The PDK used here is IHP SG13G2 with a modified .lib file: the timing, capacitance and power values were changed, while the .lef, .gds and wire RC files are unchanged. All results below are for the modified .lib, and differ from what the original PDK gives.

==> src/rtl/approx_wallace_mult_scheduler.sv <==
// Shares one combinational approximate 8x8 Wallace-tree multiplier between two
// requesters: round-robin grant, operand sequencing, per-requester accumulate, tagged result.
module approx_wallace_mult_scheduler #(
    parameter int unsigned ACC_W = 24
) (
    input  logic             clk,
    input  logic             rst,
    input  logic             req0_valid,
    input  logic [7:0]       req0_a,
    input  logic [7:0]       req0_b,
    input  logic             req0_acc,
    output logic             req0_ready,
    input  logic             req1_valid,
    input  logic [7:0]       req1_a,
    input  logic [7:0]       req1_b,
    input  logic             req1_acc,
    output logic             req1_ready,
    output logic [7:0]       mult_a,
    output logic [7:0]       mult_b,
    input  logic [15:0]      mult_p,
    output logic             res_valid,
    output logic             res_id,
    output logic [ACC_W-1:0] res_data,
    output logic             res_ovf,
    input  logic             res_ready
);

    localparam int unsigned SUM_W = ACC_W + 1;

    localparam logic [1:0] IDLE = 2'd0;
    localparam logic [1:0] MUL  = 2'd1;
    localparam logic [1:0] ACC  = 2'd2;
    localparam logic [1:0] RESP = 2'd3;

    logic [1:0]       state;
    logic [1:0]       next_state;
    logic             op_acc;
    logic             op_id;
    logic             last_grant;
    logic [ACC_W-1:0] acc0;
    logic [ACC_W-1:0] acc1;

    logic             grant_any;
    logic             grant_id;
    logic [7:0]       grant_a;
    logic [7:0]       grant_b;
    logic             grant_acc;
    logic [ACC_W-1:0] acc_cur;
    logic [SUM_W-1:0] acc_sum;
    logic [ACC_W-1:0] acc_new;
    logic             acc_carry;

    // Round-robin grant: a lone requester wins; on contention the one not served last wins.
    always_comb begin
        grant_id  = 1'b0;
        grant_any = 1'b0;
        if (req0_valid && req1_valid) begin
            grant_id = ~last_grant;
        end else begin
            grant_id = req1_valid;
        end
        if ((state == IDLE) && !rst) begin
            grant_any = req0_valid | req1_valid;
        end
        grant_a   = grant_id ? req1_a   : req0_a;
        grant_b   = grant_id ? req1_b   : req0_b;
        grant_acc = grant_id ? req1_acc : req0_acc;
    end

    assign req0_ready = grant_any & ~grant_id;
    assign req1_ready = grant_any &  grant_id;

    // Accumulate or load the selected accumulator with the tree's product as-is.
    always_comb begin
        acc_cur   = op_id ? acc1 : acc0;
        acc_sum   = {1'b0, acc_cur} + SUM_W'(mult_p);
        acc_new   = ACC_W'(mult_p);
        acc_carry = 1'b0;
        if (op_acc) begin
            acc_new   = acc_sum[ACC_W-1:0];
            acc_carry = acc_sum[ACC_W];
        end
    end

    always_comb begin
        next_state = state;
        case (state)
            IDLE:    if (grant_any) next_state = MUL;
            MUL:     next_state = ACC;
            ACC:     next_state = RESP;
            RESP:    if (res_ready) next_state = IDLE;
            default: next_state = IDLE;
        endcase
    end

    always_ff @(posedge clk or posedge rst) begin
        if (rst) begin
            state <= IDLE;
        end else begin
            state <= next_state;
        end
    end

    // Operand capture, tree drive, accumulators and the held result.
    always_ff @(posedge clk or posedge rst) begin
        if (rst) begin
            op_acc     <= 1'b0;
            op_id      <= 1'b0;
            last_grant <= 1'b1;
            acc0       <= '0;
            acc1       <= '0;
            mult_a     <= 8'd0;
            mult_b     <= 8'd0;
            res_valid  <= 1'b0;
            res_id     <= 1'b0;
            res_data   <= '0;
            res_ovf    <= 1'b0;
        end else begin
            case (state)
                IDLE: begin
                    if (grant_any) begin
                        op_acc     <= grant_acc;
                        op_id      <= grant_id;
                        last_grant <= grant_id;
                        mult_a     <= grant_a;
                        mult_b     <= grant_b;
                    end
                end
                ACC: begin
                    if (op_id) begin
                        acc1 <= acc_new;
                    end else begin
                        acc0 <= acc_new;
                    end
                    res_data  <= acc_new;
                    res_ovf   <= acc_carry;
                    res_id    <= op_id;
                    res_valid <= 1'b1;
                    mult_a    <= 8'd0;
                    mult_b    <= 8'd0;
                end
                RESP: begin
                    if (res_ready) begin
                        res_valid <= 1'b0;
                    end
                end
                default: begin
                end
            endcase
        end
    end

endmodule

==> config.mk <==
export PLATFORM = ihp-sg13g2
export DESIGN_NAME = approx_wallace_mult_scheduler
export DESIGN_NICKNAME = d
export VERILOG_FILES = /design/src/rtl/approx_wallace_mult_scheduler.sv
export SDC_FILE = /design/constraint.sdc
export NUM_CORES = 1
export LEC_CHECK = 0
export BUFFER_PORTS_ARGS = -buffer_cell sg13g2_buf_4
export CORE_ASPECT_RATIO = 1.2
export CORE_MARGIN = 20
export CORE_UTILIZATION = 35
export CTS_BUF_LIST = sg13g2_buf_4 sg13g2_buf_8 sg13g2_buf_16
export DETAILED_ROUTE_END_ITERATION = 12
export GPL_TIMING_DRIVEN = 0
export LIB_FILES = /design/modified/sg13g2_stdcell_typ_1p20V_25C.lib
export PLACE_DENSITY_LB_ADDON = 0.1
export SLEW_MARGIN = 30
export SYNTH_ARGS = -nofsm -noshare
export SYNTH_HDL_FRONTEND = slang
export SYNTH_SLANG_ARGS = --single-unit
==> constraint.sdc <==
create_clock -name clk -period 5.1 [get_ports clk]
set_input_delay 1.53 -clock clk [delete_from_list [all_inputs] [get_ports clk]]
set_output_delay 1.53 -clock clk [all_outputs]
set_load 0.03 [all_outputs]
==> ihp-sg13g2_excerpts/config.mk <==
# Some lines of ihp-sg13g2/config.mk
# The design's config.mk overrides what is set with ?=.
export DONT_USE_CELLS += \
sg13g2_lgcp_1 \
sg13g2_sighold \
sg13g2_slgcp_1 \
sg13g2_dfrbp_2
export IO_PLACER_V ?= Metal2
export IO_PLACER_H ?= Metal3
export MIN_ROUTING_LAYER    ?= Metal2
export MAX_ROUTING_LAYER    ?= Metal5
==> ihp-sg13g2_excerpts/tech.lef <==
# Some lines of ihp-sg13g2/lef/sg13g2_tech.lef
LAYER Metal1
  TYPE ROUTING ;
  DIRECTION HORIZONTAL ;
  PITCH 0.42 ;
  WIDTH 0.16 ;
END Metal1
LAYER Metal2
  TYPE ROUTING ;
  DIRECTION VERTICAL ;
  PITCH 0.48 ;
  WIDTH 0.20 ;
END Metal2
LAYER Metal3
  TYPE ROUTING ;
  DIRECTION HORIZONTAL ;
  PITCH 0.42 ;
  WIDTH 0.20 ;
END Metal3
LAYER Metal4
  TYPE ROUTING ;
  DIRECTION VERTICAL ;
  PITCH 0.48 ;
  WIDTH 0.20 ;
END Metal4
LAYER Metal5
  TYPE ROUTING ;
  DIRECTION HORIZONTAL ;
  PITCH 0.42 ;
  WIDTH 0.20 ;
END Metal5
# Some lines of ihp-sg13g2/lef/sg13g2_stdcell.lef
SITE CoreSite
  CLASS CORE ;
  SIZE 0.48 BY 3.78 ;
END CoreSite
==> ihp-sg13g2_excerpts/setRC.tcl <==
# Some lines of ihp-sg13g2/setRC.tcl
# kohm/um and pF/um, for estimates until the routed wires are extracted.
set_layer_rc -layer Metal2 -resistance 2.53519E-03 -capacitance 1.69121E-04
set_layer_rc -layer Metal3 -resistance 1.54329E-03 -capacitance 1.82832E-04
set_layer_rc -layer Metal4 -resistance 6.31424E-04 -capacitance 1.66454E-04
set_layer_rc -layer Metal5 -resistance 6.84051E-04 -capacitance 8.57431E-05
set_wire_rc -signal -resistance 2.07259E-03 -capacitance 1.73072E-04
set_wire_rc -clock -resistance 2.48603E-03 -capacitance 1.44812E-04
==> ihp-sg13g2_excerpts/modified/cells.lib <==
/* modified .lib (not the original values) */
/* An excerpt, not the whole library; the values are the modified ones that the flow read. It holds,
   for a selection of cell families, the type with the most instances after synthesis of the first
   run. Some cells of the worst setup path after layout of the first run are included. Some of that
   path's arcs have their delay table, with only the index points near the path's slews and loads.
   Of an arc's conditions, only those that set its delay on the path are kept. Further tables are
   examples, with their first few index points only. Other cells, attributes and tables are omitted.
   */
/* /design/modified/sg13g2_stdcell_typ_1p20V_25C.lib (modified) */
library (sg13g2_stdcell_typ_1p20V_25C) {
  delay_model : table_lookup;
  capacitive_load_unit (1,pf);
  leakage_power_unit : "1pW";
  time_unit : "1ns";
  voltage_unit : "1V";
  input_threshold_pct_fall : 50;
  input_threshold_pct_rise : 50;
  nom_voltage : 1.2;
  output_threshold_pct_fall : 50;
  output_threshold_pct_rise : 50;
  slew_lower_threshold_pct_fall : 20;
  slew_lower_threshold_pct_rise : 20;
  slew_upper_threshold_pct_fall : 80;
  slew_upper_threshold_pct_rise : 80;
  power_lut_template (POWER_7x7ds1) {
    variable_1 : input_transition_time;
    variable_2 : total_output_net_capacitance;
  }
  lu_table_template (TIMING_DELAY_7x7ds1) {
    variable_1 : input_net_transition;
    variable_2 : total_output_net_capacitance;
  }
  power_lut_template (passive_POWER_7x1ds1) {
    variable_1 : input_transition_time;
  }
  cell (sg13g2_a21oi_1) {
    area : 9.072;
    cell_leakage_power : 233.533;
    pin (Y) {
      direction : "output";
      function : "!((A1*A2)+B1)";
      timing () {
        related_pin : "A1";
        timing_sense : negative_unate;
        timing_type : combinational;
        cell_rise (TIMING_DELAY_7x7ds1) {
          index_1 ("0.0186, 0.0966, 0.174");
          index_2 ("0.001, 0.0234");
          values ( \
            "0.0351826, 0.134027", \
            "0.0544859, 0.158371", \
            "0.0650524, 0.178839" \
          );
        }
      }
    }
    pin (A1) {
      direction : "input";
      capacitance : 0.00283308;
    }
    pin (A2) {
      direction : "input";
      capacitance : 0.00286652;
    }
    pin (B1) {
      direction : "input";
      capacitance : 0.00270559;
    }
  }
  cell (sg13g2_and2_1) {
    area : 9.072;
    cell_leakage_power : 202.287;
    pin (X) {
      direction : "output";
      function : "(A*B)";
      timing () {
        related_pin : "A";
        timing_sense : positive_unate;
        timing_type : combinational;
        cell_rise (TIMING_DELAY_7x7ds1) {
          index_1 ("0.0966, 0.174");
          index_2 ("0.001, 0.0234");
          values ( \
            "0.0945477, 0.161515", \
            "0.114827, 0.182587" \
          );
        }
      }
    }
    pin (A) {
      direction : "input";
      capacitance : 0.00239001;
    }
    pin (B) {
      direction : "input";
      capacitance : 0.00238395;
    }
  }
  cell (sg13g2_buf_1) {
    area : 7.2576;
    cell_leakage_power : 186.436;
    pin (X) {
      direction : "output";
      function : "A";
      timing () {
        related_pin : "A";
        timing_sense : positive_unate;
        timing_type : combinational;
        cell_rise (TIMING_DELAY_7x7ds1) {
          index_1 ("0.0186, 0.0966, 0.174");
          index_2 ("0.001, 0.0234, 0.039, 0.0648");
          values ( \
            "0.0382697, 0.0887925, 0.122346, 0.177731", \
            "0.0638902, 0.114906, 0.148514, 0.203811", \
            "0.0799168, 0.1315, 0.165044, 0.220435" \
          );
        }
      }
    }
    pin (A) {
      direction : "input";
      capacitance : 0.00248973;
    }
  }
  cell (sg13g2_dfrbpq_1) {
    area : 48.9888;
    cell_leakage_power : 1021.03;
    pin (Q) {
      direction : "output";
      function : "IQ";
      timing () {
        related_pin : "CLK";
        timing_sense : non_unate;
        timing_type : rising_edge;
        cell_rise (TIMING_DELAY_7x7ds1) {
          index_1 ("0.0186, 0.0966, 0.174");
          index_2 ("0.001, 0.0234");
          values ( \
            "0.203206, 0.288023", \
            "0.252048, 0.337613", \
            "0.285418, 0.370825" \
          );
        }
      }
    }
    pin (CLK) {
      direction : "input";
      capacitance : 0.00307434;
      internal_power () {
        rise_power (passive_POWER_7x1ds1) {
          index_1 ("0.0186, 0.0966");
          values ( \
            "0.00950025, 0.00916803" \
          );
        }
      }
    }
    pin (D) {
      direction : "input";
      capacitance : 0.00157578;
    }
    pin (RESET_B) {
      direction : "input";
      capacitance : 0.00564619;
    }
    ff (IQ,IQN) {
      clear : "RESET_B'";
      clocked_on : "CLK";
      next_state : "D";
    }
  }
  cell (sg13g2_inv_1) {
    area : 5.4432;
    cell_leakage_power : 86.3144;
    pin (Y) {
      direction : "output";
      function : "!(A)";
    }
    pin (A) {
      direction : "input";
      capacitance : 0.00278143;
    }
  }
  cell (sg13g2_inv_2) {
    area : 7.2576;
    pin (Y) {
      direction : "output";
      function : "!(A)";
      timing () {
        related_pin : "A";
        timing_sense : negative_unate;
        timing_type : combinational;
        cell_rise (TIMING_DELAY_7x7ds1) {
          index_1 ("0.0186, 0.0966");
          index_2 ("0.001, 0.0468, 0.078");
          values ( \
            "0.0150207, 0.0708138, 0.107141", \
            "0.0282773, 0.106441, 0.144225" \
          );
        }
      }
    }
    pin (A) {
      direction : "input";
      capacitance : 0.00550463;
    }
  }
  cell (sg13g2_mux2_1) {
    area : 18.144;
    cell_leakage_power : 362.118;
    pin (X) {
      direction : "output";
      function : "(!S*A0)+(S*A1)";
      timing () {
        related_pin : "A0";
        timing_sense : positive_unate;
        timing_type : combinational;
        cell_rise (TIMING_DELAY_7x7ds1) {
          index_1 ("0.0186, 0.0966");
          index_2 ("0.001, 0.0234");
          values ( \
            "0.074652, 0.141382", \
            "0.108209, 0.175254" \
          );
        }
      }
      internal_power () {
        related_pin : "S";
        rise_power (POWER_7x7ds1) {
          index_1 ("0.0186, 0.0966, 0.174");
          index_2 ("0.001, 0.0234, 0.039");
          values ( \
            "0.00771525, 0.00803876, 0.00806214", \
            "0.00763762, 0.00794472, 0.00799436", \
            "0.0076111, 0.00785802, 0.00791038" \
          );
        }
      }
    }
    pin (A0) {
      direction : "input";
      capacitance : 0.00291958;
    }
    pin (A1) {
      direction : "input";
      capacitance : 0.00302884;
    }
    pin (S) {
      direction : "input";
      capacitance : 0.00530283;
    }
  }
  cell (sg13g2_nand2_1) {
    area : 7.2576;
    cell_leakage_power : 81.2456;
    pin (Y) {
      direction : "output";
      function : "!(A*B)";
      timing () {
        related_pin : "A";
        timing_sense : negative_unate;
        timing_type : combinational;
        cell_rise (TIMING_DELAY_7x7ds1) {
          index_1 ("0.0186, 0.0966, 0.174");
          index_2 ("0.001, 0.0234");
          values ( \
            "0.0240811, 0.0920719", \
            "0.0463279, 0.137284", \
            "0.0574301, 0.173106" \
          );
        }
      }
    }
    pin (A) {
      direction : "input";
      capacitance : 0.00331882;
    }
    pin (B) {
      direction : "input";
      capacitance : 0.00342484;
    }
  }
  cell (sg13g2_nor2_1) {
    area : 7.2576;
    cell_leakage_power : 101.167;
    pin (Y) {
      direction : "output";
      function : "!(A+B)";
    }
    pin (A) {
      direction : "input";
      capacitance : 0.00377044;
    }
    pin (B) {
      direction : "input";
      capacitance : 0.00361963;
    }
  }
  cell (sg13g2_nor3_1) {
    area : 9.072;
    pin (Y) {
      direction : "output";
      function : "!(A+B+C)";
      timing () {
        related_pin : "C";
        timing_sense : negative_unate;
        timing_type : combinational;
        cell_rise (TIMING_DELAY_7x7ds1) {
          index_1 ("0.0186, 0.0966");
          index_2 ("0.001, 0.0234, 0.039");
          values ( \
            "0.0461748, 0.214959, 0.329714", \
            "0.0671395, 0.239669, 0.354875" \
          );
        }
      }
    }
    pin (A) {
      direction : "input";
      capacitance : 0.00373362;
    }
    pin (B) {
      direction : "input";
      capacitance : 0.0037476;
    }
    pin (C) {
      direction : "input";
      capacitance : 0.00359446;
    }
  }
  cell (sg13g2_o21ai_1) {
    area : 9.072;
    cell_leakage_power : 129.173;
    pin (Y) {
      direction : "output";
      function : "!((A1+A2)*B1)";
      timing () {
        related_pin : "B1";
        timing_sense : negative_unate;
        timing_type : combinational;
        when : "(!A1 * A2)";
        cell_fall (TIMING_DELAY_7x7ds1) {
          index_1 ("0.174, 0.3294");
          index_2 ("0.001, 0.0234");
          values ( \
            "0.0623565, 0.198658", \
            "0.0764785, 0.250706" \
          );
        }
      }
      internal_power () {
        related_pin : "B1";
        rise_power (POWER_7x7ds1) {
          index_1 ("0.0186, 0.0966");
          index_2 ("0.001, 0.0234, 0.039");
          values ( \
            "0.00170888, 0.00222709, 0.0022194", \
            "0.00155412, 0.00198893, 0.00202825" \
          );
        }
      }
    }
    pin (A1) {
      direction : "input";
      capacitance : 0.00421444;
    }
    pin (A2) {
      direction : "input";
      capacitance : 0.00417575;
    }
    pin (B1) {
      direction : "input";
      capacitance : 0.00401204;
    }
  }
  cell (sg13g2_or2_1) {
    area : 9.072;
    cell_leakage_power : 181.534;
    pin (X) {
      direction : "output";
      function : "(A+B)";
      timing () {
        related_pin : "A";
        timing_sense : positive_unate;
        timing_type : combinational;
        cell_rise (TIMING_DELAY_7x7ds1) {
          index_1 ("0.0186, 0.0966, 0.174");
          index_2 ("0.001, 0.0234");
          values ( \
            "0.0586214, 0.127235", \
            "0.0972716, 0.166429", \
            "0.122197, 0.192259" \
          );
        }
      }
    }
    pin (A) {
      direction : "input";
      capacitance : 0.00249344;
    }
    pin (B) {
      direction : "input";
      capacitance : 0.00232009;
    }
  }
  cell (sg13g2_xnor2_1) {
    area : 14.5152;
    cell_leakage_power : 280.464;
    pin (Y) {
      direction : "output";
      function : "!(A^B)";
      timing () {
        related_pin : "A";
        timing_sense : non_unate;
        timing_type : combinational;
        cell_rise (TIMING_DELAY_7x7ds1) {
          index_1 ("0.0186, 0.0966");
          index_2 ("0.001, 0.0234, 0.039");
          values ( \
            "0.042429, 0.145404, 0.215551", \
            "0.0639115, 0.170495, 0.240926" \
          );
        }
      }
    }
    pin (A) {
      direction : "input";
      capacitance : 0.00758942;
    }
    pin (B) {
      direction : "input";
      capacitance : 0.00686922;
    }
  }
}
The following results are with the modified .lib, not the original.
## After elaboration in Yosys (flattened, before gate mapping)

Cells that the tools add are included.

- Bits in registers: 96
- Input port bits: 55
- Output and inout port bits: 45
- Logic and storage cells: 53

- $add $sub $neg: 1
- Eq/ne operators: 5
- Muxes and demuxes: 17
- Bitwise logic cells: 6
- Reductions and logical operators: 12

Operators with widths:

| kind | number |
|---|---|
| $mux W24 | 2 |
| $mux W8 | 4 |
| $pmux W8 S2 | 2 |
| $add A24 B16 Y25 | 1 |
| $reduce_and A2 Y1 | 6 |
| $pmux W2 S4 | 1 |
| $mux W1 | 5 |
| $eq A2 B2 Y1 const B | 2 |
| $mux W2 | 2 |
| $ne A2 B2 Y1 const B | 2 |
| $reduce_bool A2 Y1 | 2 |
| $not A1 Y1 | 3 |
| $and A1 B1 Y1 | 2 |
| $eq A2 B1 Y1 const B | 1 |
| $logic_and A1 B1 Y1 | 2 |
| $logic_not A2 Y1 | 1 |
| $pmux W1 S2 | 1 |
| $logic_not A1 Y1 | 1 |
| $or A1 B1 Y1 | 1 |

## Depth between registers and ports, before layout

Gate-level depths: netlist of the first run.

- Depth in word-level cells: 5
- Depth in mapped cells: 15
- Gate-level depth less buffers: 12

## Worst setup path before layout of the first run

Ideal clock, no wire load.

- Path type: input port to output port
- Start: in rst
- End: out req0_ready
- Arrival: 3591 ps
- Required time: 3570 ps
- Path slack: -21 ps
- Stages on the path: 6
- Path buffers: 2
- Cells stage by stage: inv_1 o21ai_1 nor3_1 buf_1 buf_1 and2_1

- Word-level cells in the longest chain between the ends: 4

RTL lines:

| what | RTL line | RTL |
|---|---|---|
| start, declared | 7 | `input logic rst,` |
| $logic_not A1 Y1 (no source line) | -- |  |
| $logic_and A1 B1 Y1 | 62 | `if ((state == IDLE) && !rst) begin` |
| $mux W1 | 62 |  |
| $and A1 B1 Y1 | 70 | `assign req0_ready = grant_any & ~grant_id;` |
| end, declared | 12 | `output logic req0_ready,` |

Every way passes these cells.

## Final worst setup path of the first run

Same ends and word-level chain as after synthesis.

## Cells and area after synthesis of the first run, for the excerpt's cell types

Instances and area:

| cell | number | total area (um^2) |
|---|---|---|
| dfrbpq_1 | 96 | 4702.9 |
| nand2_1 | 89 | 645.9 |
| o21ai_1 | 84 | 762.0 |
| inv_1 | 43 | 234.1 |
| mux2_1 | 41 | 743.9 |
| a21oi_1 | 31 | 281.2 |
| buf_1 | 29 | 210.5 |
| nor2_1 | 25 | 181.4 |
| xnor2_1 | 19 | 275.8 |
| nor3_1 | 13 | 117.9 |
| and2_1 | 10 | 90.7 |
| or2_1 | 8 | 72.6 |
| other types (21) | 124 | 1488.8 |
| total | 612 | 9807.8 |

## Worst setup path after layout of the first run, arc by arc

Extracted parasitics: loads include the wires, and delays are computed at the effective capacitance, not at the whole load.

- Path type: input port to output port
- Arrival at the input port: 1.5300 ns

Arcs:

| cell | timing arc | transitions | input wire delay (ns) | slew at the input (ns) | load (pF) | arc delay (ns) | output arrival (ns) |
|---|---|---|---|---|---|---|---|
| buf_4 | A->X | fall->fall | 0.0000 | 0.0001 | 0.0073 | 0.0446 | 1.5746 |
| inv_2 | A->Y | fall->rise | 0.0000 | 0.0155 | 0.0027 | 0.0166 | 1.5912 |
| buf_1 | A->X | rise->rise | 0.0000 | 0.0106 | 0.0318 | 0.1037 | 1.6949 |
| buf_1 | A->X | rise->rise | 0.0003 | 0.1040 | 0.0298 | 0.1298 | 1.8250 |
| buf_1 | A->X | rise->rise | 0.0002 | 0.0982 | 0.0576 | 0.1884 | 2.0136 |
| o21ai_1 | B1->Y | rise->fall | 0.0008 | 0.1839 | 0.0084 | 0.1090 | 2.1234 |
| nor3_1 | C->Y | fall->rise | 0.0001 | 0.0848 | 0.0066 | 0.1071 | 2.2306 |
| buf_1 | A->X | rise->rise | 0.0001 | 0.1048 | 0.0166 | 0.1009 | 2.3315 |
| buf_1 | A->X | rise->rise | 0.0002 | 0.0588 | 0.0380 | 0.1333 | 2.4649 |
| buf_1 | A->X | rise->rise | 0.0009 | 0.1234 | 0.0183 | 0.1088 | 2.5746 |
| buf_1 | A->X | rise->rise | 0.0002 | 0.0641 | 0.0352 | 0.1292 | 2.7040 |
| and2_1 | A->X | rise->rise | 0.0004 | 0.1146 | 0.0062 | 0.1149 | 2.8193 |
| buf_4 | A->X | rise->rise | 0.0001 | 0.0390 | 0.0330 | 0.0829 | 2.9022 |

- Arrival: 2.9027 ns
- Required time: 3.5700 ns
- Path slack: 0.6673 ns

The following results are with the modified .lib, not the original.
==> results of run 1 <==
[worst paths after layout]
kind                       startpoint         end  cells after the start
max in group asynchronous         rst    acc1[20]                      6
max                               rst  req0_ready                     13
min                          acc0[17]    acc0[17]                      1
max reg2reg                     op_id    acc1[21]                     16
min in group asynchronous         rst    state[1]                      4
min reg2reg                  acc0[17]    acc0[17]                      1
[metal layers]
metal,share of wire,up-vias,track usage
Metal1,-,2482,-
Metal2,0.55,2275,0.1937
Metal3,0.42,82,0.1124
Metal4,0.022,0,0.0008062
Metal5,0,-,0
[synthesized netlist by cell type]
cell type	instances	area (sq um)
and2_1	10	90.72
or2_1	8	72.58
nand2b_1	6	54.43
a22oi_1	23	249.5
a21oi_2	2	29.03
nand2_1	89	645.9
nor2_1	25	181.4
xnor2_1	19	275.8
nand3_1	20	181.4
xor2_1	13	188.7
buf_1	29	210.5
buf_8	3	70.76
nor3_1	13	117.9
dfrbpq_1	96	4703
mux2_1	41	743.9
or3_1	2	25.40
o21ai_1	84	762.0
nand2_2	2	21.77
buf_2	6	54.43
nor4_1	5	54.43
and3_1	4	50.80
a21oi_1	31	281.2
nor2b_1	8	72.58
inv_1	43	234.1
mux2_2	2	39.92
a221oi_1	5	72.58
buf_16	1	45.36
nand3b_1	3	38.10
nor2_2	1	10.89
nand4_1	4	43.55
buf_4	2	29.03
a21o_1	11	139.7
nor3_2	1	16.33
[flip-flops by register name, summed over array words and instances (netlist names)]
signal,count
acc1,24
acc0,24
op_acc,1
mult_b,8
state,2
mult_a,8
res_data,24
res_id,1
last_grant,1
op_id,1
res_valid,1
res_ovf,1
[report_power, final]
group / internal, mW / total (mW) / switching, mW
clock network: 0.542 / 0.791 / 0.247
logic: 0.805 / 1.80 / 0.999
registers: 1.26 / 1.38 / 0.122
total: 2.60 / 3.97 / 1.37
[logic make-up (layout without fill, tap and decap cells)]
group                  Yosys count  count (layout)  share of synthesized area
XOR/XNOR                        32              32                    0.04736
AO/OA/AOI/OAI                  156             156                     0.1564
buffers and inverters           84             241                    0.06567
multiplexers                    43              43                    0.07992
AND/OR/NAND/NOR                201             201                     0.1711
flip-flops                      96              96                     0.4795
[layout make-up]
type	instances	area, sq um	share of cell area
Timing Repair Buffer	140	1706	0.1391
Sequential cell	96	4703	0.3834
Multi-Input combinational cell	432	4462	0.3638
Clock buffer	17	749.3	0.06109
Inverter	43	235.9	0.01923
Buffer	41	410.1	0.03343
[placed cells by master (no fill, tap or decap), types with 5 or more instances in the layout]
| cell | netlist | layout |
|---|---|---|
| a21o_1 | 11 | 11 |
| a21oi_1 | 31 | 31 |
| a221oi_1 | 5 | 5 |
| a22oi_1 | 23 | 23 |
| and2_1 | 10 | 10 |
| buf_1 | 29 | 74 |
| buf_16 | 1 | 17 |
| buf_2 | 6 | 6 |
| buf_4 | 2 | 97 |
| dfrbpq_1 | 96 | 96 |
| inv_1 | 43 | 42 |
| mux2_1 | 41 | 41 |
| nand2_1 | 89 | 89 |
| nand2b_1 | 6 | 6 |
| nand3_1 | 20 | 20 |
| nor2_1 | 25 | 25 |
| nor2b_1 | 8 | 8 |
| nor3_1 | 13 | 13 |
| nor4_1 | 5 | 5 |
| o21ai_1 | 84 | 84 |
| or2_1 | 8 | 8 |
| xnor2_1 | 19 | 19 |
| xor2_1 | 13 | 13 |
[per-stage QoR]
| step | utilization | std cells | hold slack (ns) | setup WS, ns | area (sq um) |
|---|---|---|---|---|---|
| after floorplan | - | 612 | 0.3092 | 0.6738 | 9810 |
| after global routing | 0.4523 | 769 | 0.3636 | 0.4949 | 12270 |
| final | 0.4523 | 769 | 0.3324 | 0.6673 | 12270 |
| after CTS | 0.4523 | 769 | 0.3331 | 0.6309 | 12270 |
| after global placement | 0.4126 | 707 | 0.3267 | 0.1913 | 11190 |
| after detailed placement | 0.4247 | 752 | 0.3278 | 0.6330 | 11520 |
==> metrics.md, run 1 <==
| Metric | Value |
|---|---|
| Setup TNS | 0 ns |
| Clock sinks | 96 |
| 1st-pass router iterations | 4 |
| Core Rows | 47 |
| Status | finished, violations left |
| Setup Crit Path Kind | in2out |
| WL Metal2 | ~13 mm |
| Die height | 223.4 um |
| Antenna-violating nets left | 0 |
| Tightest Pin Transition | 0.3752 ns |
| Post-CTS Setup Inserts | 0 |
| Number of distinct library cells after synthesis | 33 |
| Power, Total | about 4.0 mW |
| Leakage power | around 2000 nW |
| Crit-path cells | buf_4 > inv_2 > buf_1 > buf_1 > buf_1 > o21ai_1 > nor3_1 > buf_1 > buf_1 > buf_1 > buf_1 > and2_1 > buf_4 |
| Final Setup Violations | 0 |
| Cell Area, Synth | around 9800 sq um |
| Grt total ovfl | 0 |
| CTS Buf Count | 17 |
| Share of post-route cells with drive strength above 1 | 0.1730 |
| Initial antenna violation count | 0 |
| Fmax | around 230 MHz |
| # diodes | 0 |
| DRC marker count from the first detailed-route iteration | 191 |
| Filler cell count | 1,660 |
| Largest net degree at the start of global routing | 17 |
| Syn nets | approximately 670 |
| Vias per inst | between 6 and 7 |
| Hold Path Class | reg2reg |
| Worst R2R Setup Slack | 2.24 ns |
| WL/cell | 30.88 um |
| Synthesized flop and latch total | 96 |
| Crit-path max FO | 8 |
| Area growth syn-to-layout | 25.05% |
| CP max-delay cell | buf_1 |
| Crit path DAT | between 2 and 3 ns |
| Port bufs | 95 |
| Peak supply drop | 3.747 mV |
| Pwr Density | 324.0 nW/um^2 |
| Slew Limit Headroom | 0.8504 |
| Placer Congestion | around 0.59 |
| First-pass GRT wire length | roughly 36 mm |
| Startpoint Class | input port |
| H-tree levels | 4 |
| Starting density of the core | 0.3617 |
| Most used cell, CP | buf_1 |
| Routed vias | between 4,000 and 5,000 |
| Tmin final | 4.433 ns |
| Cts hold-fix bufs | 0 |
| Fin nets | 826 |
| Metal3 WL | approximately 10 mm |
| WP buf/inv | 10 |
| Die W | approximately 190 um |
| CP Data Required Time | 3.57 ns |
| CTS Buffer Depth | 2 |
| Post-detail-place hpwl | between 15 and 20 mm |
| RSZ-0062 raised after global routing | no |
| Final Skew | 0.003930 ns |
| Clk slew on worst S/H paths | 0.02 ns |
| Max cap viols | 0 |
| Failing checks | fanout limit |
| Final Hold Fails | 0 |
| Wirelength, routed | ~24 mm |
| Avg Synthesized Cell Area | approximately 16 sq um |
| Top Ports | 100 |
| Sequential-to-total area share from yosys stat | 0.4795 |
| DIE AREA | roughly 43,000 sq um |
| Cell count after synthesis | roughly 600 |
| N_taps | 0 |
| Total track usage | 0.07479 |
| Final period utilization | 0.8691 |
| Clk root buf | buf_8 |
| Synth Warn # | 1 |
| Residual DRC count | 0 |
| Routed Metal4 length | between 500 and 600 um |
| Vias in the first global route | 5,025 |
| Crit path largest cell delay | between 0.15 and 0.2 ns |
| Core Area | between 20,000 and 30,000 sq um |
| Crit path max-delay family | buffers and inverters |
| CTS tree | built |
| Max-slew violations | 0 |
| Post-CTS sizing | 0 |
| CP Capture Type | output pin |
| Max-fanout violation count | 1 |
| Worst skew pair latency | ~0.23 ns |
Note: power is estimated with default switching activity, not from simulation.
==> inputs of run 2 (changes only) <==
CAP_MARGIN = 5   (was unset)
CTS_BUF_LIST = sg13g2_buf_16   (was sg13g2_buf_4 sg13g2_buf_8 sg13g2_buf_16)
The following results are with the modified .lib, not the original.
==> metrics.md, run 2 (same netlist as run 1, synthesis figures left out) <==
| Metric | Value |
|---|---|
| 1st-pass router iterations | 4 (unchanged) |
| Startpoint Class | input port |
| Fin nets | 826 (unchanged) |
| Post-CTS sizing | 0 (unchanged) |
| Worst skew pair latency | 0.16 ns (-0.07 ns) |
| Share of post-route cells with drive strength above 1 | 0.1730 (unchanged) |
| Hold Path Class | reg2reg |
| Metal3 WL | 10.08 mm (+0.14%) |
| Antenna-violating nets left | 0 (unchanged) |
| N_taps | 0 (unchanged) |
| Placer Congestion | 0.5947 (unchanged) |
| Core Rows | 47 (unchanged) |
| Area growth syn-to-layout | 25.27% |
| Slew Limit Headroom | 0.8494 (-0.001020) |
| Grt total ovfl | 0 (unchanged) |
| Leakage power | 1988 nW (-0.10%) |
| CP Capture Type | output pin |
| Crit-path max FO | 8 (unchanged) |
| Starting density of the core | 0.3617 (unchanged) |
| Clk slew on worst S/H paths | 0.02 ns (about the same) |
| Placed Area | 11,520 sq um (unchanged) |
| Top Ports | 100 (unchanged) |
| Tmin final | 4.429 ns (-0.003898 ns) |
| Setup TNS | 0 ns (unchanged) |
| CTS tree | built |
| Max cap viols | 0 (unchanged) |
| Residual DRC count | 0 (unchanged) |
| Core Area | 27,120 sq um (unchanged) |
| Total track usage | 0.07473 (about the same) |
| Clock sinks | 96 (unchanged) |
| Tightest Pin Transition | 0.3777 ns (+0.002557 ns) |
| Final Cell Area | 12,290 sq um (+0.18%) |
| CP max-delay cell | buf_1 |
| RSZ-0062 raised after global routing | no |
| Die height | 223.4 um (unchanged) |
| Setup Crit Path Kind | in2out |
| Final Setup Violations | 0 (unchanged) |
| Crit-path cells | buf_4 > inv_2 > buf_1 > buf_1 > buf_1 > o21ai_1 > nor3_1 > buf_1 > buf_1 > buf_1 > buf_1 > and2_1 > buf_4 |
| WL/cell | 30.89 um (about the same) |
| CP Data Required Time | 3.57 ns (about the same) |
| H-tree levels | 4 (unchanged) |
| Cts hold-fix bufs | 0 (unchanged) |
| Wirelength, routed | 23.76 mm (about the same) |
| WL Metal2 | 13.03 mm (-1.0%) |
| Vias per inst | 6.261 (-0.50%) |
| Register area | 4703 sq um (unchanged) |
| Crit path largest cell delay | 0.19 ns (about the same) |
| Filler cell count | 1,659 (-0.060%) |
| Final period utilization | 0.8684 (about the same) |
| # diodes | 0 (unchanged) |
| Max-slew violations | 0 (unchanged) |
| Peak supply drop | 3.917 mV (+4.5%) |
| Final Hold Fails | 0 (unchanged) |
| Commonest non-fill, non-tap cell in the layout | buf_4 |
| Footprint of the multi-input gates | 4462 sq um (unchanged) |
| Failing checks | fanout limit |
| Commonest cells after routing, fill and taps aside | 97 x buf_4, 96 x dfrbpq_1, 89 x nand2_1, 84 x o21ai_1, 74 x buf_1 |
| Crit path DAT | 2.90 ns (about the same) |
| DIE AREA | 43,070 sq um (unchanged) |
| Post-detail-place hpwl | 18.89 mm (unchanged) |
| Pwr Density | 324.7 nW/um^2 (+0.22%) |
| Max-fanout violation count | 1 (unchanged) |
| Fmax | 225.8 MHz (about the same) |
| Initial antenna violation count | 0 (unchanged) |
| Final Skew | 0.002294 ns (-0.001636 ns) |
| Port bufs | 95 (unchanged) |
| Routed Metal4 length | 647 um (+26%) |
| First-pass GRT wire length | 36.17 mm (about the same) |
| Clk root buf | buf_16 |
| Die W | 192.8 um (unchanged) |
| DRC marker count from the first detailed-route iteration | 152 (-20%) |
| Most used cell, CP | buf_1 |
| Vias in the first global route | 5,027 (+0.040%) |
| Post-CTS Setup Inserts | 0 (unchanged) |
| Routed vias | 4,815 (-0.50%) |
| CTS Buf Count | 17 (unchanged) |
| Status | finished, violations left |
| Largest net degree at the start of global routing | 17 (unchanged) |
| Largest regs | acc0 (24), acc1 (24), res_data (24) |
| CTS Buffer Depth | 2 (unchanged) |
==> run 2: changes by cell type in the layout (fill, tap and decap cells not counted) <==
cell | before | now
buf_8 | 4 | 3
buf_16 | 17 | 18
==> run 2: stage by stage <==
stage	setup WS (ns)	hold slack (ns)	total power, mW	cells	utilization
after CTS	0.6309	0.3323	4.018	769	0.4531
after global placement	0.1913	0.3267	3.101	707	0.4126
final	0.6712	0.3315	3.990	769	0.4531
after floorplan	0.6738	0.3092	2.622	612	-
after global routing	0.4949	0.3626	4.216	769	0.4531
after detailed placement	0.6330	0.3278	3.199	752	0.4247
==> run 2: worst paths after layout <==
check                              start          to  slack (ns)  cells after the start
worst max-delay path                 rst  req0_ready        0.67                     13
worst min-delay path            acc0[17]    acc0[17]        0.33                      1
worst min register to register  acc0[17]    acc0[17]        0.33                      1
min in group asynchronous            rst    state[1]        1.82                      4
worst max register to register     op_id    acc1[21]        2.24                     16
max in group asynchronous            rst    acc1[20]        2.82                      6
==> run 2: critical path: cells and delay by family <==
family | cells | cell delay, ns
compound gates | 1 | 0.11
buf+inv | 10 | 1.03
simple gates | 2 | 0.23
==> run 2: layout make-up <==
class,instances,share of cell area
inverter,43,0.01920
buffer,41,0.03337
timing repair buffer,140,0.1388
multi-input combinational,432,0.3631
clock buffer,17,0.06276
sequential,96,0.3828
==> run 2: metal layers <==
metal | up-vias | share of wire | GRT usage
Metal5 | - | 0 | 0
Metal4 | 0 | 0.027 | 0.001008
Metal3 | 76 | 0.42 | 0.1123
Metal2 | 2262 | 0.55 | 0.1934
Metal1 | 2477 | - | -
==> run 2: where the power goes <==
part | total [mW] | internal [mW] | switching [mW]
registers | 1.38 | 1.26 | 0.121
logic | 1.80 | 0.805 | 0.998
clock network | 0.808 | 0.560 | 0.246
total | 3.99 | 2.62 | 1.37
==> inputs of run 3 (changes only) <==
RECOVER_POWER = 25   (was unset)
The following results are with the modified .lib, not the original.
==> metrics.md, run 3 (same netlist as run 1, synthesis figures left out) <==
| Metric | Value |
|---|---|
| Die height | 223.4 um (unchanged) |
| Grt total ovfl | 0 (unchanged) |
| Hold Slack | 0.3314 ns (-0.0001360 ns) |
| Fin nets | 826 (unchanged) |
| Filler cell count | 1,698 (+2.4%) |
| Sw frac | 0.3493 (+0.007125) |
| Commonest non-fill, non-tap cell in the layout | buf_1 |
| Placer Congestion | 0.5947 (unchanged) |
| Commonest cells after routing, fill and taps aside | 113 x buf_1, 96 x dfrbpq_1, 89 x nand2_1, 84 x o21ai_1, 57 x buf_4 |
| DRC marker count from the first detailed-route iteration | 158 (+3.9%) |
| Clock power share | 0.207 (+0.005) |
| Total track usage | 0.07473 (unchanged) |
| Vias per inst | 6.326 (+1.0%) |
| WL Metal2 | 13.34 mm (+2.3%) |
| Worst R2R Setup Slack | 2.03 ns (-0.21 ns) |
| Crit-path max FO | 8 (unchanged) |
| Top Ports | 100 (unchanged) |
| Placed cells | 752 (unchanged) |
| Antenna-violating nets left | 0 (unchanged) |
| # diodes | 0 (unchanged) |
| Clock sinks | 96 (unchanged) |
| Largest net degree at the start of global routing | 17 (unchanged) |
| Vias in the first global route | 5,027 (unchanged) |
| RSZ-0062 raised after global routing | no |
| Share of post-route cells with drive strength above 1 | 0.1183 (-0.05462) |
| CTS Buf Count | 17 (unchanged) |
| Placed Area | 11,520 sq um (unchanged) |
| Power, Total | 3.896 mW (-2.4%) |
| Residual DRC count | 0 (unchanged) |
| Initial antenna violation count | 0 (unchanged) |
| Peak supply drop | 3.908 mV (-0.23%) |
| DIE AREA | 43,070 sq um (unchanged) |
| Post-CTS sizing | 0 (unchanged) |
| CP Capture Type | output pin |
| Clk slew on worst S/H paths | 0.02 ns (about the same) |
| Setup TNS | 0 ns (unchanged) |
| First-pass GRT wire length | 36.17 mm (unchanged) |
| Cell-internal power | 2.533 mW (-3.4%) |
| R2R depth | 16 (unchanged) |
| Register area | 4703 sq um (unchanged) |
| FF-to-FF End | acc1[21] |
| Max-slew violations | 0 (unchanged) |
| Metal3 WL | 10.12 mm (+0.40%) |
| Setup Crit Path Kind | in2out |
| Tmin final | 4.539 ns (+0.1104 ns) |
| CTS Buffer Depth | 2 (unchanged) |
| Footprint of the multi-input gates | 4462 sq um (unchanged) |
| Status | finished, violations left |
| CP Data Required Time | 3.57 ns (about the same) |
| Critical Path Source | rst |
| Cts hold-fix bufs | 0 (unchanged) |
| WL/cell | 31.09 um (+0.63%) |
| Area growth syn-to-layout | 22.07% |
| Worst setup endpoint | req0_ready |
| Crit path DAT | 3.01 ns (+0.11 ns) |
| Starting density of the core | 0.3617 (unchanged) |
| N_taps | 0 (unchanged) |
| Hold Path Class | reg2reg |
| Leakage power | 2005 nW (+0.85%) |
| Sequential Power Share | 0.352 (+0.006) |
| Fin cells | 769 (unchanged) |
| Pwr Density | 325.4 nW/um^2 (+0.21%) |
| Failing checks | fanout limit |
| Reg2reg start | op_id |
| Post-CTS Setup Inserts | 0 (unchanged) |
| Die W | 192.8 um (unchanged) |
| Final Skew | 0.006239 ns (+0.003945 ns) |
| Max cap viols | 0 (unchanged) |
| Clk root buf | buf_16 |
| Final Hold Fails | 0 (unchanged) |
| Tightest Pin Transition | 0.3619 ns (-0.01583 ns) |
| Final Cell Area | 11,970 sq um (-2.6%) |
| P_sw | 1.361 mW (-0.32%) |
| Fmax | 220.3 MHz (-2.4%) |
| Core Rows | 47 (unchanged) |
| CTS tree | built |
| Slew Limit Headroom | 0.8557 (+0.006313) |
| H-tree levels | 4 (unchanged) |
| 1st-pass router iterations | 4 (unchanged) |
| Share of total power in combinational logic | 0.441 (-0.011) |
| Routed Metal4 length | 441 um (-32%) |
| Port bufs | 95 (unchanged) |
| Final Setup Violations | 0 (unchanged) |
| Worst skew pair latency | 0.17 ns (about the same) |
| Routed vias | 4,865 (+1.0%) |
| Startpoint Class | input port |
| Core Area | 27,120 sq um (unchanged) |
| Wirelength, routed | 23.91 mm (+0.63%) |
| Max-fanout violation count | 1 (unchanged) |
| Final period utilization | 0.8900 (+0.02164) |
| Largest regs | acc0 (24), acc1 (24), res_data (24) |
| Post-detail-place hpwl | 18.89 mm (unchanged) |
-- run 3: cell count changes in the layout (fill, tap and decap cells not counted), sizes merged --
cell         delta
dlygate4sd2     +1
buf             -2
dlygate4sd3     +1
-- run 3: worst min path at each step --
stage          endpoint  slack, ns  cells past startpoint     start
6_report       acc0[17]       0.33                      1  acc0[17]
5_1_grt        acc1[19]       0.36                      2  acc1[19]
2_1_floorplan  acc0[17]       0.31                      1  acc0[17]
3_5_place_dp   acc0[17]       0.33                      1  acc0[17]
3_3_place_gp   acc0[17]       0.33                      2  acc0[17]
4_1_cts        acc0[17]       0.33                      2  acc0[17]
-- run 3: critical path: stages --
cell and delay (ns):
dlygate4sd2_1 0.15, inv_1 0.02, buf_1 0.10, buf_1 0.13, buf_1 0.19, o21ai_1 0.11, nor3_1 0.11, buf_1 0.10
buf_1 0.14, buf_1 0.11, buf_1 0.13, and2_1 0.11, buf_4 0.08
-- run 3: per-layer routing --
layer	part of all wire	track usage	up-vias
Metal3	0.42	0.1123	86
Metal1	-	-	2480
Metal4	0.018	0.001008	6
Metal2	0.56	0.1934	2293
Metal5	0.00042	0	-
-- run 3: final cells by class --
cell class | count | share of cell area
sequential | 96 | 0.3928
multi-input combinational | 432 | 0.3726
timing repair buffer | 140 | 0.1188
clock buffer | 17 | 0.06440
buffer | 41 | 0.03182
inverter | 43 | 0.01955
-- run 3: stage by stage --
step | util | worst slack (ns)
floorplan | - | 0.6738
global placement | 0.4126 | 0.1913
detailed placement | 0.4247 | 0.6330
CTS | 0.4531 | 0.6309
global route | 0.4415 | 0.3839
finish | 0.4415 | 0.5609
-- run 3: power groups by stage --
stage | sequential (mW) | clock, mW | combinational [mW]
2_1_floorplan | 1.46 | 0 | 1.16
3_3_place_gp | 1.38 | 0 | 1.72
3_5_place_dp | 1.38 | 0 | 1.81
4_1_cts | 1.38 | 0.817 | 1.82
5_1_grt | 1.40 | 0.843 | 1.88
6_report | 1.37 | 0.807 | 1.72
